===== src/rtl/mem_access_stage.sv =====
// MEM pipeline stage: drives a req/ack data-memory port, steers store lanes,
// extends load data, stalls the front of the pipe while an access is pending.
module mem_access_stage #(
  parameter int MAX_WAIT = 16
) (
  input  logic        clk,
  input  logic        reset,
  input  logic [31:0] alu_result_in,
  input  logic [31:0] store_data_in,
  input  logic [2:0]  funct3_in,
  input  logic        mem_read_in,
  input  logic        mem_write_in,
  input  logic [4:0]  rd_in,
  input  logic        reg_write_in,
  input  logic        mem_to_reg_in,
  output logic        dmem_req,
  output logic        dmem_we,
  output logic [31:0] dmem_addr,
  output logic [31:0] dmem_wdata,
  output logic [3:0]  dmem_wstrb,
  input  logic        dmem_ack,
  input  logic [31:0] dmem_rdata,
  output logic        stall,
  output logic [31:0] mem_data_out,
  output logic [31:0] alu_result_out,
  output logic [4:0]  rd_out,
  output logic        reg_write_out,
  output logic        mem_to_reg_out,
  output logic        misalign_err,
  output logic        bus_err
);

  typedef enum logic {S_IDLE, S_BUSY} state_t;

  localparam logic [7:0] LP_LAST = 8'(MAX_WAIT - 1);

  state_t      r_state, w_next;
  logic [7:0]  r_cnt;
  logic [31:0] r_addr, r_wdata;
  logic        r_we;
  logic [3:0]  r_wstrb;
  logic [2:0]  r_funct3;
  logic [1:0]  r_lsb;

  logic        w_is_mem, w_misalign, w_start, w_wb_en;
  logic [31:0] w_wdata, w_load;
  logic [3:0]  w_wstrb;
  logic [7:0]  w_byte;
  logic [15:0] w_half;

  assign w_is_mem   = mem_read_in | mem_write_in;
  assign w_misalign = w_is_mem &
                      (((funct3_in[1:0] == 2'b01) & alu_result_in[0]) |
                       ((funct3_in[1:0] == 2'b10) & (alu_result_in[1:0] != 2'b00)));
  assign w_start    = (r_state == S_IDLE) & w_is_mem & ~w_misalign;

  always_comb begin
    w_wdata = store_data_in;
    w_wstrb = 4'b1111;
    case (funct3_in[1:0])
      2'b00: begin
        w_wdata = {4{store_data_in[7:0]}};
        w_wstrb = 4'b0001 << alu_result_in[1:0];
      end
      2'b01: begin
        w_wdata = {2{store_data_in[15:0]}};
        w_wstrb = 4'b0011 << alu_result_in[1:0];
      end
      default: ;
    endcase
  end

  // Lane select uses the latched offset; the word itself arrives with ack.
  assign w_byte = dmem_rdata[{r_lsb, 3'b000} +: 8];
  assign w_half = r_lsb[1] ? dmem_rdata[31:16] : dmem_rdata[15:0];

  always_comb begin
    case (r_funct3)
      3'b000:  w_load = {{24{w_byte[7]}}, w_byte};
      3'b100:  w_load = {24'h0, w_byte};
      3'b001:  w_load = {{16{w_half[15]}}, w_half};
      3'b101:  w_load = {16'h0, w_half};
      default: w_load = dmem_rdata;
    endcase
  end

  always_ff @(posedge clk or posedge reset) begin
    if (reset) begin
      r_state  <= S_IDLE;
      r_cnt    <= 8'd0;
      r_addr   <= 32'd0;
      r_wdata  <= 32'd0;
      r_we     <= 1'b0;
      r_wstrb  <= 4'd0;
      r_funct3 <= 3'd0;
      r_lsb    <= 2'd0;
    end else begin
      r_state <= w_next;
      if (w_start) begin
        r_cnt    <= 8'd0;
        r_addr   <= {alu_result_in[31:2], 2'b00};
        r_we     <= mem_write_in;
        r_wdata  <= w_wdata;
        r_wstrb  <= mem_write_in ? w_wstrb : 4'd0;
        r_funct3 <= funct3_in;
        r_lsb    <= alu_result_in[1:0];
      end else if (r_state == S_BUSY && !dmem_ack) begin
        r_cnt <= r_cnt + 8'd1;
      end
    end
  end

  always_comb begin
    w_next       = r_state;
    stall        = 1'b0;
    dmem_req     = 1'b0;
    w_wb_en      = 1'b0;
    misalign_err = 1'b0;
    bus_err      = 1'b0;
    mem_data_out = 32'd0;
    case (r_state)
      S_IDLE: begin
        if (w_misalign) begin
          misalign_err = 1'b1;
        end else if (w_is_mem) begin
          stall  = 1'b1;
          w_next = S_BUSY;
        end else begin
          w_wb_en = 1'b1;
        end
      end
      S_BUSY: begin
        dmem_req = 1'b1;
        // Ack wins over timeout when both land in the same cycle.
        if (dmem_ack) begin
          w_next  = S_IDLE;
          w_wb_en = 1'b1;
          if (!r_we) mem_data_out = w_load;
        end else if (r_cnt == LP_LAST) begin
          bus_err = 1'b1;
          w_next  = S_IDLE;
        end else begin
          stall = 1'b1;
        end
      end
    endcase
    if (reset) begin
      stall        = 1'b0;
      dmem_req     = 1'b0;
      w_wb_en      = 1'b0;
      misalign_err = 1'b0;
      bus_err      = 1'b0;
      mem_data_out = 32'd0;
    end
  end

  assign dmem_we        = r_we;
  assign dmem_addr      = r_addr;
  assign dmem_wdata     = r_wdata;
  assign dmem_wstrb     = r_wstrb;
  assign alu_result_out = alu_result_in;
  assign rd_out         = rd_in;
  assign reg_write_out  = reg_write_in & w_wb_en;
  assign mem_to_reg_out = mem_to_reg_in & w_wb_en;

endmodule


===== config.mk =====
export PLATFORM = asap7
export DESIGN_NAME = mem_access_stage
export DESIGN_NICKNAME = d
export VERILOG_FILES = /design/src/rtl/mem_access_stage.sv
export SDC_FILE = /design/constraint.sdc
export NUM_CORES = 1
export LEC_CHECK = 0
export BUFFER_PORTS_ARGS = -buffer_cell BUFx3_ASAP7_75t_R
export CAP_MARGIN = 20
export CORE_UTILIZATION = 45
export CORNER = BC
export CTS_BUF_LIST = BUFx16f_ASAP7_75t_R
export CTS_CLUSTER_SIZE = 12
export DETAILED_ROUTE_END_ITERATION = 7
export PLACE_DENSITY = 0.8
export SYNTH_ARGS = -nofsm -noshare
export SYNTH_HDL_FRONTEND = slang
export SYNTH_SLANG_ARGS = --single-unit
export TNS_END_PERCENT = 50

===== constraint.sdc =====
# times in ps, capacitances in fF
create_clock -name clk -period 560 [get_ports clk]
set_input_delay 84 -clock clk [delete_from_list [all_inputs] [get_ports clk]]
set_output_delay 84 -clock clk [all_outputs]
set_load 5 [all_outputs]

===== asap7_excerpts/config.mk =====
# Excerpt of asap7/config.mk
# A value set with ?= is a default, which the design's own settings replace.
export DONT_USE_CELLS          = *x1p*_ASAP7* *xp*_ASAP7*
export DONT_USE_CELLS          += SDF* ICG*
export IO_PLACER_H             ?= M4
export IO_PLACER_V             ?= M5
export PLACE_DENSITY ?= 0.60
export MIN_ROUTING_LAYER       ?= M2
export MIN_CLK_ROUTING_LAYER   ?= M4
export MAX_ROUTING_LAYER       ?= M7

===== asap7_excerpts/tech.lef =====
# Excerpt of asap7/lef/asap7_tech_1x_201209.lef
LAYER M2
  TYPE ROUTING ;
  DIRECTION HORIZONTAL ;
  WIDTH 0.018 ;
  PITCH 0.045 0.036 ;
END M2
LAYER M3
  TYPE ROUTING ;
  DIRECTION VERTICAL ;
  PITCH 0.036 ;
  WIDTH 0.018 ;
END M3
LAYER M4
  TYPE ROUTING ;
  DIRECTION HORIZONTAL ;
  PITCH 0.048 ;
  WIDTH 0.024 ;
END M4
LAYER M5
  TYPE ROUTING ;
  DIRECTION VERTICAL ;
  PITCH 0.048 ;
  WIDTH 0.024 ;
END M5
LAYER M6
  TYPE ROUTING ;
  DIRECTION HORIZONTAL ;
  PITCH 0.064 ;
  WIDTH 0.032 ;
END M6
LAYER M7
  TYPE ROUTING ;
  DIRECTION VERTICAL ;
  PITCH 0.064 ;
  WIDTH 0.032 ;
  TYPE ROUTING ;
  DIRECTION VERTICAL ;
END M7
# Excerpt of asap7/lef/asap7sc7p5t_28_R_1x_220121a.lef
SITE asap7sc7p5t
  CLASS CORE ;
  SIZE 0.054 BY 0.270 ;
END asap7sc7p5t

===== asap7_excerpts/setRC.tcl =====
# Excerpt of asap7/setRC.tcl
# Resistance in kohm and capacitance in fF, per um of wire. Final timing uses extracted values instead.
set_layer_rc -layer M2 -resistance 4.62311E-02 -capacitance 1.84542E-01
set_layer_rc -layer M3 -resistance 3.63251E-02 -capacitance 1.53955E-01
set_layer_rc -layer M4 -resistance 2.03083E-02 -capacitance 1.89434E-01
set_layer_rc -layer M5 -resistance 1.93005E-02 -capacitance 1.71593E-01
set_layer_rc -layer M6 -resistance 1.18619E-02 -capacitance 1.76146E-01
set_layer_rc -layer M7 -resistance 1.25311E-02 -capacitance 1.47030E-01
set_wire_rc -signal -resistance 3.23151E-02 -capacitance 1.73323E-01
set_wire_rc -clock -resistance 5.13971E-02 -capacitance 1.44549E-01

===== asap7_excerpts/cells.lib =====
/* An excerpt, not the whole library; the values are those that the flow read. It holds, for a
   selection of cell families, the type with the most instances after synthesis of run 1. Some cells
   of the worst setup path after layout of run 1 are included. Delay tables are given for some arcs
   of that path, cut to the rows and columns near its slews and loads. Where several tables fit an
   arc's edges, the slowest sets its delay; tables that set no delay on this path are left out.
   Units and nominal conditions, the same in each file, are given once. Everything else is left out.
   */
/* asap7/lib/NLDM/asap7sc7p5t_AO_RVT_FF_nldm_211120.lib.gz */
library (asap7sc7p5t_AO_RVT_FF_nldm_211120) {
  delay_model : table_lookup;
  capacitive_load_unit (1,ff);
  leakage_power_unit : "1pW";
  time_unit : "1ps";
  voltage_unit : "1V";
  nom_temperature : 0;
  nom_voltage : 0.77;
  operating_conditions (PVT_0P77V_0C) {
    process : 1;
    temperature : 0;
    voltage : 0.77;
  }
  lu_table_template (delay_template_7x7_x1) {
    variable_1 : input_net_transition;
    variable_2 : total_output_net_capacitance;
  }
  cell (AO32x1_ASAP7_75t_R) {
    area : 0.11664;
    pin (Y) {
      direction : output;
      function : "(A1 * A2 * A3) + (B1 * B2)";
      timing () {
        related_pin : "B1";
        timing_sense : positive_unate;
        timing_type : combinational;
        when : "(A1 * A2 * !A3 * B2)";
        cell_fall (delay_template_7x7_x1) {
          index_1 ("5, 10, 20, 40");
          index_2 ("0.72, 1.44");
          values ( \
            "20.4311, 22.8672", \
            "21.7358, 24.1981", \
            "24.8288, 27.2882", \
            "30.4874, 32.9445" \
          );
        }
      }
    }
    pin (A1) {
      direction : input;
      capacitance : 0.555933;
    }
    pin (A2) {
      direction : input;
      capacitance : 0.469737;
    }
    pin (A3) {
      direction : input;
      capacitance : 0.517448;
    }
    pin (B1) {
      direction : input;
      capacitance : 0.485909;
    }
    pin (B2) {
      direction : input;
      capacitance : 0.443089;
    }
  }
}
/* asap7/lib/NLDM/asap7sc7p5t_INVBUF_RVT_FF_nldm_220122.lib.gz */
library (asap7sc7p5t_INVBUF_RVT_FF_nldm_211120) {
  lu_table_template (delay_template_7x7_x1) {
    variable_1 : input_net_transition;
    variable_2 : total_output_net_capacitance;
  }
  cell (BUFx3_ASAP7_75t_R) {
    area : 0.08748;
    pin (Y) {
      direction : output;
      function : "A";
      timing () {
        related_pin : "A";
        timing_sense : positive_unate;
        timing_type : combinational;
        cell_fall (delay_template_7x7_x1) {
          index_1 ("5, 10");
          index_2 ("2.88, 5.76");
          values ( \
            "13.7857, 16.5021", \
            "15.4008, 18.1104" \
          );
        }
      }
    }
    pin (A) {
      direction : input;
      capacitance : 0.693513;
    }
  }
  cell (INVx1_ASAP7_75t_R) {
    area : 0.04374;
    leakage_power () {
      value : 32.6162;
    }
    pin (Y) {
      direction : output;
      function : "!A";
      timing () {
        related_pin : "A";
        timing_sense : negative_unate;
        timing_type : combinational;
        cell_fall (delay_template_7x7_x1) {
          index_1 ("40, 80, 160");
          index_2 ("23.04, 46.08");
          values ( \
            "67.4718, 120.526", \
            "80.1167, 133.667", \
            "104.651, 159.314" \
          );
        }
      }
    }
    pin (A) {
      direction : input;
      capacitance : 0.683716;
    }
  }
}
/* asap7/lib/NLDM/asap7sc7p5t_OA_RVT_FF_nldm_211120.lib.gz */
library (asap7sc7p5t_OA_RVT_FF_nldm_211120) {
  lu_table_template (delay_template_7x7_x1) {
    variable_1 : input_net_transition;
    variable_2 : total_output_net_capacitance;
  }
  cell (OA21x2_ASAP7_75t_R) {
    area : 0.10206;
    leakage_power () {
      value : 118.393;
    }
    pin (Y) {
      direction : output;
      function : "(A1 * B) + (A2 * B)";
      timing () {
        related_pin : "A1";
        timing_sense : positive_unate;
        timing_type : combinational;
        cell_fall (delay_template_7x7_x1) {
          index_1 ("5, 10");
          index_2 ("1.44, 2.88");
          values ( \
            "16.9888, 19.4744", \
            "18.0556, 20.5361" \
          );
        }
      }
      timing () {
        related_pin : "A2";
        timing_sense : positive_unate;
        timing_type : combinational;
        cell_fall (delay_template_7x7_x1) {
          index_1 ("80, 160, 320");
          index_2 ("1.44, 2.88, 5.76");
          values ( \
            "32.7493, 35.4234, 39.6951", \
            "42.1868, 45.1017, 49.6483", \
            "55.9443, 59.1944, 64.178" \
          );
        }
      }
    }
    pin (A1) {
      direction : input;
      capacitance : 0.618357;
    }
    pin (A2) {
      direction : input;
      capacitance : 0.64849;
    }
    pin (B) {
      direction : input;
      capacitance : 0.636321;
    }
  }
}
/* asap7/lib/NLDM/asap7sc7p5t_SEQ_RVT_FF_nldm_220123.lib */
library (asap7sc7p5t_SEQ_RVT_FF_nldm_220123) {
  lu_table_template (delay_template_7x7) {
    variable_1 : input_net_transition;
    variable_2 : total_output_net_capacitance;
  }
  cell (DFFASRHQNx1_ASAP7_75t_R) {
    area : 0.37908;
    leakage_power () {
      value : 190.671;
    }
    pin (QN) {
      direction : output;
      function : "IQN";
      timing () {
        related_pin : "CLK";
        timing_sense : non_unate;
        timing_type : rising_edge;
        cell_rise (delay_template_7x7) {
          index_1 ("5, 10");
          index_2 ("5.76, 11.52");
          values ( \
            "55.9834, 72.4464", \
            "57.5094, 74.0094" \
          );
        }
      }
    }
    pin (CLK) {
      direction : input;
      capacitance : 0.503152;
    }
    pin (D) {
      direction : input;
      capacitance : 0.623429;
    }
    pin (RESETN) {
      direction : input;
      capacitance : 0.802909;
    }
    pin (SETN) {
      direction : input;
      capacitance : 1.16446;
    }
    ff (IQN,IQNN) {
      clear : "!SETN";
      clocked_on : "CLK";
      next_state : "!D";
      preset : "!RESETN";
    }
  }
}

Word level (Yosys, flattened, before mapping)
Cells that the tools add are included.

Register bits after elaboration: 81. Output and inout bits: 144. Word-level logic and storage cells: 66.

Reductions and logical operators: 6. Equality and inequality tests: 6. Multiplexer cells: 31. Bitwise operators: 11. Add/sub/neg operators: 1. Shift operators: 3.

Operators by type and width (number): 32-bit 2-to-1 mux (4); 32-bit case mux with 4 select lines (1); 32-bit case mux with 2 select lines (1); 32-bit by 6-bit variable part select with 8-bit output (1); 1-bit 2-to-1 mux (18); 16-bit 2-to-1 mux (1); 8-bit 2-to-1 mux (2); 8-bit by 1-bit adder with 8-bit output (second input constant) (1); 8-bit by 4-bit == test with 1-bit output (second input constant) (1); 4-bit case mux with 2 select lines (1); 1-bit AND (7); 3-bit == test (second input constant) (2); 4-bit 2-to-1 mux (1); 1-bit case mux with 2 select lines (2); 2-bit nonzero test (2); 1-bit by 2-bit left shift with 4-bit output (first input constant) (1); 2-bit by 2-bit left shift with 4-bit output (first input constant) (1); 3-bit by 1-bit == test with 1-bit output (second input constant) (1); 3-bit logical NOT (1); 2-bit by 1-bit == test with 1-bit output (second input constant) (1); 2-bit == test (second input constant) (1); 2-bit logical NOT (1); 1-bit inverter (2); 1-bit OR (2); other kinds (2) (2).

Depth between registers and ports, before layout
Gate-level depths: netlist of run 1.

Depth in word-level cells: 8. Mapped depth: 6.

Least setup slack after synthesis of run 1
No wires, ideal clock.

Kind: input to output. From: input port reset. To: output port mem_to_reg_out. Cell stages on the path: 3. Setup slack: 144.2 ps. Buffers on the path: 0. Arrival time: 331.8 ps. Cells stage by stage: INVx1 AND3x1 AND2x2.

Word-level cells in the longest chain between the ends: 2.

RTL lines: start: declaration (RTL line 7) `input logic reset,`; 1-bit 2-to-1 mux (RTL line 147) `if (reset) begin`; 1-bit AND (RTL line 164) `assign mem_to_reg_out = mem_to_reg_in & w_wb_en;`; end: declaration (RTL line 28) `output logic mem_to_reg_out,`.

Every way passes these cells.

Worst setup path in the final report of run 1
From: register r_funct3[1]. To: output port mem_data_out[6].

Word-level cells in the longest chain between the ends: 6.

RTL lines: start: declaration (RTL line 42) `logic [2:0] r_funct3;`; start signal: assignment (RTL line 105) `r_funct3 <= funct3_in;`; 3-bit == test (tied with other cells) (RTL line 78) `case (r_funct3)`; 32-bit case mux with 4 select lines * (RTL line 78); 32-bit 2-to-1 mux * (RTL line 138) `if (!r_we) mem_data_out = w_load;`; 32-bit 2-to-1 mux * (RTL line 135) `if (dmem_ack) begin`; 32-bit 2-to-1 mux * (RTL line 121) `case (r_state)`; 32-bit 2-to-1 mux * (RTL line 147); end: declaration (RTL line 24) `output logic [31:0] mem_data_out,`.

Mark *: on every way between the ends. The rest lies on a longest branch, timed or not.

Cells and area after synthesis of run 1, for the excerpt's cell types
Instances and area: OA21x2 (number 98, area 10.002 um2); INVx1 (number 85, area 3.718 um2); DFFASRHQNx1 (number 81, area 30.705 um2); BUFx3 (number 12, area 1.050 um2); AO32x1 (number 1, area 0.117 um2); other types (32) (number 363, area 34.161 um2); all cells (number 640, area 79.753 um2).

Slew, load and delay along the final worst setup path of run 1
With extracted wires. A load is pins plus wire; the timer also models wire resistance, so a delay can differ from the table's value at that load.

Kind: register to output. Clock arrival at the launching flip-flop: 36.4 ps.

Arcs: DFFASRHQNx1 (arc CLK to QN, transitions rise to rise, input wire delay 0.0 ps, input transition 8.5 ps, fanout 14, load 10.87 fF, cell delay 71.2 ps); INVx1 (arc A to Y, transitions rise to fall, input wire delay 1.2 ps, input transition 75.9 ps, fanout 49, load 32.22 fF, cell delay 96.6 ps); OA21x2 (arc A2 to Y, transitions fall to fall, input wire delay 6.3 ps, input transition 178.5 ps, fanout 1, load 0.64 fF, cell delay 42.1 ps); AO32x1 (arc B1 to Y, transitions fall to fall, input wire delay 0.0 ps, input transition 11.0 ps, fanout 1, load 0.69 fF, cell delay 21.9 ps); OA21x2 (arc A1 to Y, transitions fall to fall, input wire delay 0.1 ps, input transition 8.8 ps, fanout 1, load 0.91 fF, cell delay 16.9 ps); BUFx3 (arc A to Y, transitions fall to fall, input wire delay 0.1 ps, input transition 8.8 ps, fanout 1, load 5.17 fF, cell delay 17.0 ps).

Arrival time: 310.2 ps. Data required time: 476.0 ps. Setup slack: 165.8 ps.

==> flow_summary_export.csv, run 1 <==
group,metric,value,unit
synthesis,synth_area,79.8,um2
final_layout,final_cell_mix,"245 x BUFx3, 98 x OA21x2, 86 x INVx1",
global_routing,grt_pass1_vias,6243,
sta,finalCritPeriodShare,70.4,%
routing,via_count,6862,
clock_tree,cts.clk_slew.worst_paths,9,ps
placed_design,gp_congestion,0.585,
routing,finalWirelength,2050,um
synthesis,synth_compound_area_share,28.9,%
clock_tree,cts-resized-gates,0,
setup_path,path_max_fanout,49,
global_routing,grtUsageTotal,10.4,%
sta,tightestPinTransition,222,ps
die,dieArea,234,um2
die,fp-row-count,49,
final_layout,antenna_cells,0,
synthesis,syn-mean-instance-area,0.125,um2
clock_tree,cts_buffer_depth,2,
clock_tree,postCtsHoldBufs,0,
status,outcome,"finished clean",
synthesis,ys_types,37,
sta,fin_crit,394,ps
sta,max_slew_margin,30.7,%
synthesis,ys_warn_count,1,
run,drv_cap,0,
placed_design,dpl_cell_area,101,um2
die,num_io_pins,255,
sta,skew,2.70,ps
routing,drtIter0Drc,145,
setup_path,cp.required,476,ps
routing,dr.pass1.iters,4,
final_layout,drive_gt1_share,49.2,%
setup_path,cp-end-kind,"output port",
final_layout,mostFrequentLayoutCell,"BUFx3",
die,start_util,45.4,%
clock_tree,root_buffer,"BUFx16f",
final_layout,ff_latch_area,30.7,um2
final_layout,layout.nets,999,
setup_path,worstSetupStartpointType,"flop",
sta,finalSetupViolations,0,
routing,routed_via_density,6.92,
die,core_area,176,um2
clock_tree,clkLatencyLatePin,38,ps
final_layout,fillers,976,
die,die_h,15.3,um
power,power_density,11700,mW/mm2
sta,drv_slew,0,
routing,antenna_left,0,
sta,rsz0062_at_grt,"no",
synthesis,synth_comb_area_leader,"compound AO/OA/AOI/OAI gates",
die,dieWidth,15.3,um
clock_tree,postCtsSetupBuffers,0,
clock_tree,cts_tree,"built",
routing,drc,0,
placed_design,dp.final_hpwl,1530,um
synthesis,synthXorXnorAreaFrac,0.420,%
final_layout,syn2layout_area_growth,30.5,%
synthesis,synthAdderAreaFrac,0,%
clock_tree,cts_buffers,9,
power,vdd_ir_drop_max,2880,uV
min_path,hold_path.class,"reg -> reg",
clock_tree,htreeDepth,3,
global_routing,gr-total-overflow,0,
synthesis,yosys.area_share.simple,18.6,%
clock_tree,clock-sinks,81,
synthesis,synth_seq_cells,81,
setup_path,critPathArrivalTime,310,ps
synthesis,netlist_instances,640,
sta,holdWs,38.7,ps
setup_path,crit_type,"reg -> out",
synthesis,yosysSeqAreaShare,38.5,%
placed_design,numPortBuffers,242,
global_routing,grt_pass1_wl,3110,um
power,power_leakage,59.5,nW
final_layout,final_area,104,um2
routing,routedWlPerCell,2.06,um
sta,setup_tns,0,ps
final_layout,multi_input_area,38.3,um2
global_routing,grt_max_degree,70,
sta,max_freq,2.54,GHz
sta,hold_viol,0,
==> per-layer routing <==
layer	global-route usage [%]	routed length [um]	vias up
M1	-	-	2552
M2	22.9	688	3629
M3	18.7	897	563
M4	6.45	357	116
M5	3.42	102	2
M6	0.0276	0	0
M7	0	0	-
==> final timing paths <==
path,slack [ps],endpoint,start,cells past startpoint
setup reg to reg,273,dmem_wdata[19],r_state,4
max in group asynchronous,393,dmem_wdata[22],reset,3
hold reg to reg,39,dmem_wdata[29],dmem_wdata[29],1
min in group asynchronous,71,r_state,reset,2
setup / recovery,166,mem_data_out[6],r_funct3[1],5
hold / removal,39,dmem_wdata[29],dmem_wdata[29],1
==> where the power goes <==
part	internal [mW]	switching (mW)	total, mW
clock	0.151	0.0946	0.246
sequential	0.309	0.0455	0.354
combinational	0.282	0.332	0.614
total	0.741	0.472	1.21
==> final cells by class <==
| class | count | share of cell area [%] |
|---|---|---|
| repair buffers | 245 | 20.6 |
| clock inverters | 7 | 0.462 |
| tie cells | 83 | 3.49 |
| clock buffers | 9 | 2.77 |
| flip-flops and latches | 81 | 29.5 |
| well taps | 98 | 2.75 |
| multi-input cells | 382 | 36.8 |
| inverters | 86 | 3.64 |
==> registers in the layout, summed over array words and instances (netlist names) <==
signal	count
r_lsb	2
dmem_wstrb	4
dmem_we	1
dmem_wdata	32
r_funct3	3
r_state	1
dmem_addr	30
r_cnt	8
==> cell usage after synthesis, drive strengths merged <==
library cell | count | share of area [%]
AND2 | 37 | 4.1
AND3 | 14 | 1.5
AND4 | 1 | 0.13
AO21 | 48 | 5.3
AO22 | 19 | 3.1
AO221 | 1 | 0.18
AO222 | 6 | 1.3
AO31 | 1 | 0.29
AO32 | 1 | 0.15
AOI21 | 2 | 0.29
BUF | 89 | 8.7
DFFASRHQN | 81 | 39
INV | 86 | 4.7
NAND2 | 15 | 1.6
NOR2 | 12 | 1.4
OA21 | 98 | 13
OA211 | 24 | 3.5
OAI21 | 15 | 2.2
OR2 | 6 | 0.69
OR3 | 66 | 7.3
OR4 | 11 | 1.4
OR5 | 3 | 0.46
TIEHI | 1 | 0.055
TIELO | 1 | 0.055
XOR2 | 2 | 0.42
==> per-stage QoR <==
step	util, %	total power [mW]	setup WS (ps)	instances
global placement	57.3	0.967	211	975
floorplan	-	0.813	144	721
detailed placement	57.3	0.969	208	975
finish	59.2	1.21	166	991
CTS	59.2	1.22	168	991
global route	59.2	1.25	154	991
==> critical path, stage by stage, from the launching register on <==
cell and delay (ps):
DFFASRHQNx1 71, INVx1 97, OA21x2 42, AO32x1 22, OA21x2 17, BUFx3 17
==> cells by family (layout without fill, tap and decap cells) <==
family / after synthesis / after routing
buf+inv: 175 / 347
compound gates: 215 / 215
other cells: 2 / 83
flops: 81 / 81
xor+xnor: 2 / 2
simple gates: 165 / 165
Power figures use the tool's default switching activity.
==> inputs of run 2 (changes only) <==
PLACE_DENSITY = 0.83   (was 0.8)
clock period = 360 ps   (was 560 ps; I/O delays follow)
==> flow_summary_export.csv, run 2 (synthesis results as in run 1) <==
group,metric,value,unit
routing,routedWlPerCell,2.02,um
sta,rsz0062_at_grt,"no",
clock_tree,cts_tree,"built",
clock_tree,cts_buffer_depth,2,
sta,drv_slew,0,
clock_tree,postCtsHoldBufs,0,
placed_design,pre_cts_slack,75.5,ps
sta,tightestPinTransition,144,ps
routing,drtIter0Drc,177,
routing,dr.pass1.iters,4,
placed_design,dp.final_hpwl,1550,um
placed_design,dp_cells,981,
global_routing,use_m4,5.82,%
sta,fin_crit,325,ps
setup_path,cp_cell_sequence,"AND2x2, AO21x2, AO22x2, OA211x2, BUFx3",
die,start_util,45.4,%
global_routing,top_usage_layer,"M2",
final_layout,antenna_cells,0,
power,vdd_ir_drop_max,5930,uV
final_layout,layout.nets,1005,
routing,antenna_left,0,
sta,setup_tns,0,ps
sta,max_freq,3.08,GHz
power,power_density,18100,mW/mm2
global_routing,grt_max_degree,58,
clock_tree,clkLatencyLatePin,37,ps
final_layout,mostFrequentLayoutCell,"BUFx3",
run,drv_cap,0,
clock_tree,htreeDepth,3,
die,fp-row-count,49,
routing,routed_via_density,6.77,
sta,skew,2.41,ps
power,p_seq_share,28.8,%
final_layout,final_cell_mix,"250 x BUFx3, 98 x OA21x2, 85 x INVx1",
placed_design,gp_congestion,0.575,
placed_design,numPortBuffers,242,
sta,holdWs,31.3,ps
power,p_total,1.89,mW
routing,via_count,6748,
setup_path,critPathMaxStageDelay,79,ps
final_layout,syn2layout_area_growth,31.3,%
placed_design,dpl_cell_area,101,um2
global_routing,grtUsagem2,22.8,%
final_layout,ff_latch_area,30.7,um2
sta,finalCritPeriodShare,90.2,%
clock_tree,cts-resized-gates,0,
power,switching_share,39.0,%
setup_path,cp-end-kind,"output port",
final_layout,final_cells,997,
setup_path,cp.required,306,ps
global_routing,grt_pass1_vias,6160,
setup_path,cp_slowest_cell,"DFFASRHQNx1",
power,pwr-share-clk,20.5,%
sta,finalSetupViolations,0,
sta,worst_slack,35.4,ps
global_routing,grtUsageTotal,10.2,%
power,power_leakage,60.0,nW
final_layout,drive_gt1_share,49.6,%
die,dieWidth,15.3,um
setup_path,critPathArrivalTime,271,ps
sta,hold_viol,0,
routing,drc,0,
status,outcome,"finished clean",
power,switchingPower,0.739,mW
global_routing,m3_usage,18.2,%
setup_path,path_max_fanout,19,
die,dieArea,234,um2
final_layout,fin_util,59.6,%
die,die_h,15.3,um
clock_tree,clock-sinks,81,
global_routing,grt_pass1_wl,3080,um
routing,finalWirelength,2020,um
global_routing,gr-total-overflow,0,
min_path,hold_path.class,"in -> reg",
setup_path,crit_type,"reg -> out",
clock_tree,root_buffer,"BUFx16f",
setup_path,worstSetupStartpointType,"flop",
final_layout,largest_reg_flops,32,
die,num_io_pins,255,
final_layout,final_area,105,um2
clock_tree,cts_buffers,9,
final_layout,fillers,925,
die,core_area,176,um2
power,intPower,1.15,mW
final_layout,multi_input_area,38.3,um2
power,comb_power_share,50.7,%
sta,max_slew_margin,54.9,%
clock_tree,postCtsSetupBuffers,0,
clock_tree,cts.clk_slew.worst_paths,8,ps
==> run 2: changes by cell type in the layout (fill, tap and decap cells not counted), sizes merged <==
| cell | delta |
|---|---|
| BUF | +6 |
==> run 2: metal layers <==
layer	routed length, um	vias to the layer above
M1	-	2564
M2	691	3524
M3	865	531
M4	325	127
M5	133	2
M6	0	0
M7	0	-
==> run 2: path summary, 6_finish.rpt <==
| check | from | cells past startpoint | endpoint | slack [ps] |
|---|---|---|---|---|
| max | r_lsb[1] | 5 | mem_data_out[25] | 35 |
| min | funct3_in[2] | 2 | r_funct3[2] | 31 |
| max reg2reg | r_state | 5 | dmem_wdata[13] | 133 |
| min reg2reg | dmem_wdata[28] | 1 | dmem_wdata[28] | 38 |
| max in group asynchronous | reset | 3 | dmem_addr[17] | 218 |
| min in group asynchronous | reset | 2 | r_cnt[4] | 39 |
==> run 2: power by group through the flow <==
stage	registers [mW]	clock network, mW	logic (mW)
2_1_floorplan	0.532	0	0.733
3_3_place_gp	0.549	0	0.954
3_5_place_dp	0.550	0	0.959
4_1_cts	0.546	0.390	0.961
5_1_grt	0.552	0.400	0.994
6_report	0.545	0.388	0.958
==> run 2: area by class of cell <==
cell class | instances | share of cell area [%]
Inverter | 86 | 3.62
Timing Repair Buffer | 251 | 21.0
Sequential cell | 81 | 29.3
Clock buffer | 9 | 2.76
Tap cell | 98 | 2.73
Clock inverter | 7 | 0.515
Tie cell | 83 | 3.47
Multi-Input combinational cell | 382 | 36.5
==> run 2: worst max-delay path, delay by kind of cell, from the launching register on <==
family          cells  cell delay [ps]
simple gates        1               32
compound gates      3              100
buf+inv             1               18
flops               1               79
==> inputs of run 3 (changes only) <==
CORE_UTILIZATION = 46   (was 45)
PLACE_DENSITY = 0.85   (was 0.83)
==> flow_summary_export.csv, run 3 (synthesis results as in run 1) <==
group,metric,value,unit
routing,wl_m4,353,um
routing,drc,0,
placed_design,gp_congestion,0.601,
power,vdd_ir_drop_max,4690,uV
final_layout,antenna_cells,0,
global_routing,grtUsagem2,23.5,%
placed_design,dpl_cell_area,101,um2
final_layout,layout.nets,1006,
setup_path,path_max_fanout,32,
sta,drv_slew,0,
sta,skew,2.85,ps
power,p_total,1.89,mW
final_layout,mostFrequentLayoutCell,"BUFx3",
setup_path,cp.required,306,ps
routing,routed_via_density,6.84,
sta,fin_crit,307,ps
global_routing,gr-total-overflow,0,
setup_path,cp-end-kind,"output port",
global_routing,grt_pass1_vias,6304,
global_routing,grt_max_degree,62,
setup_path,cp_cell_sequence,"NOR2x1, AND3x1, OA211x2, BUFx3",
die,dieArea,230,um2
status,outcome,"finished clean",
placed_design,pre_cts_slack,83.5,ps
final_layout,fillers,925,
routing,antenna_left,0,
placed_design,numPortBuffers,242,
clock_tree,root_buffer,"BUFx16f",
final_layout,drive_gt1_share,49.6,%
routing,m2_length,687,um
clock_tree,htreeDepth,3,
global_routing,top_usage_layer,"M2",
final_layout,final_area,105,um2
sta,worst_slack,53.1,ps
final_layout,largest_reg_flops,32,
routing,via_count,6808,
final_layout,final_cell_mix,"251 x BUFx3, 98 x OA21x2, 85 x INVx1",
placed_design,dp.final_hpwl,1560,um
global_routing,m3_usage,18.9,%
clock_tree,cts.clk_slew.worst_paths,9,ps
min_path,hold_path.class,"in -> reg",
global_routing,grt_pass1_wl,3160,um
die,num_io_pins,255,
clock_tree,postCtsHoldBufs,0,
die,fp-row-count,48,
clock_tree,clkLatencyLatePin,37,ps
setup_path,critPathMaxStageDelay,59,ps
die,start_util,46.9,%
clock_tree,postCtsSetupBuffers,0,
clock_tree,cts_buffers,9,
final_layout,syn2layout_area_growth,31.2,%
routing,dr.pass1.iters,5,
setup_path,critPathArrivalTime,253,ps
run,drv_cap,0,
routing,m3_wirelength,860,um
setup_path,crit_type,"reg -> out",
sta,tightestPinTransition,163,ps
sta,rsz0062_at_grt,"no",
clock_tree,cts-resized-gates,0,
die,dieWidth,15.2,um
setup_path,worstSetupStartpointType,"flop",
sta,setup_tns,0,ps
sta,max_freq,3.26,GHz
global_routing,use_m4,6.37,%
power,power_density,18000,mW/mm2
sta,max_slew_margin,49.1,%
sta,hold_viol,0,
sta,finalCritPeriodShare,85.2,%
routing,finalWirelength,2020,um
global_routing,grtUsageTotal,10.6,%
die,die_h,15.2,um
sta,finalSetupViolations,0,
die,core_area,170,um2
routing,drtIter0Drc,247,
power,power_leakage,60.0,nW
setup_path,cp_slowest_cell,"OA211x2",
routing,routedWlPerCell,2.03,um
clock_tree,cts_tree,"built",
clock_tree,clock-sinks,81,
clock_tree,cts_buffer_depth,2,
run 3: area by class of cell:
class	count	area [um2]	share of cell area (%)
inverter	86	3.79	3.62
multi-input combinational	382	38.3	36.6
tap	96	2.80	2.68
tie	83	3.63	3.47
clock buffer	9	2.89	2.76
clock inverter	6	0.437	0.418
timing repair buffer	252	22.1	21.1
sequential	81	30.7	29.4
run 3: critical path, delay by kind of cell (launching register included):
kind / cells / cell delay (ps)
compound gates: 1 / 59
buf+inv: 1 / 18
flops: 1 / 54
simple gates: 2 / 74
run 3: path summary, 6_finish.rpt:
check,from,end,slack [ps],cells after the start
setup / recovery,r_state,mem_data_out[31],53,4
hold / removal,funct3_in[2],r_funct3[2],31,2
setup reg to reg,r_state,dmem_wdata[29],99,5
hold reg to reg,dmem_wdata[25],dmem_wdata[25],39,1
max in group asynchronous,reset,dmem_addr[7],220,3
min in group asynchronous,reset,r_state,40,2
run 3: per-layer routing:
layer | vias to the layer above | part of all wire, %
M4 | 110 | 17
M1 | 2564 | -
M3 | 550 | 43
M7 | - | 0
M6 | 0 | 0
M2 | 3582 | 34
M5 | 2 | 5.8
run 3: per-stage QoR:
stage               util (%)  hold slack (ps)  cells
floorplan                  -             36.9    721
global placement        59.6             38.4    980
detailed placement      59.6             38.0    980
CTS                     61.5             29.1    995
global route            61.5             29.1    995
finish                  61.5             30.9    995
run 3: report_power, final:
group | internal [mW] | total, mW | switching (mW)
clock | 0.234 | 0.381 | 0.147
sequential | 0.480 | 0.541 | 0.0603
combinational | 0.438 | 0.966 | 0.528
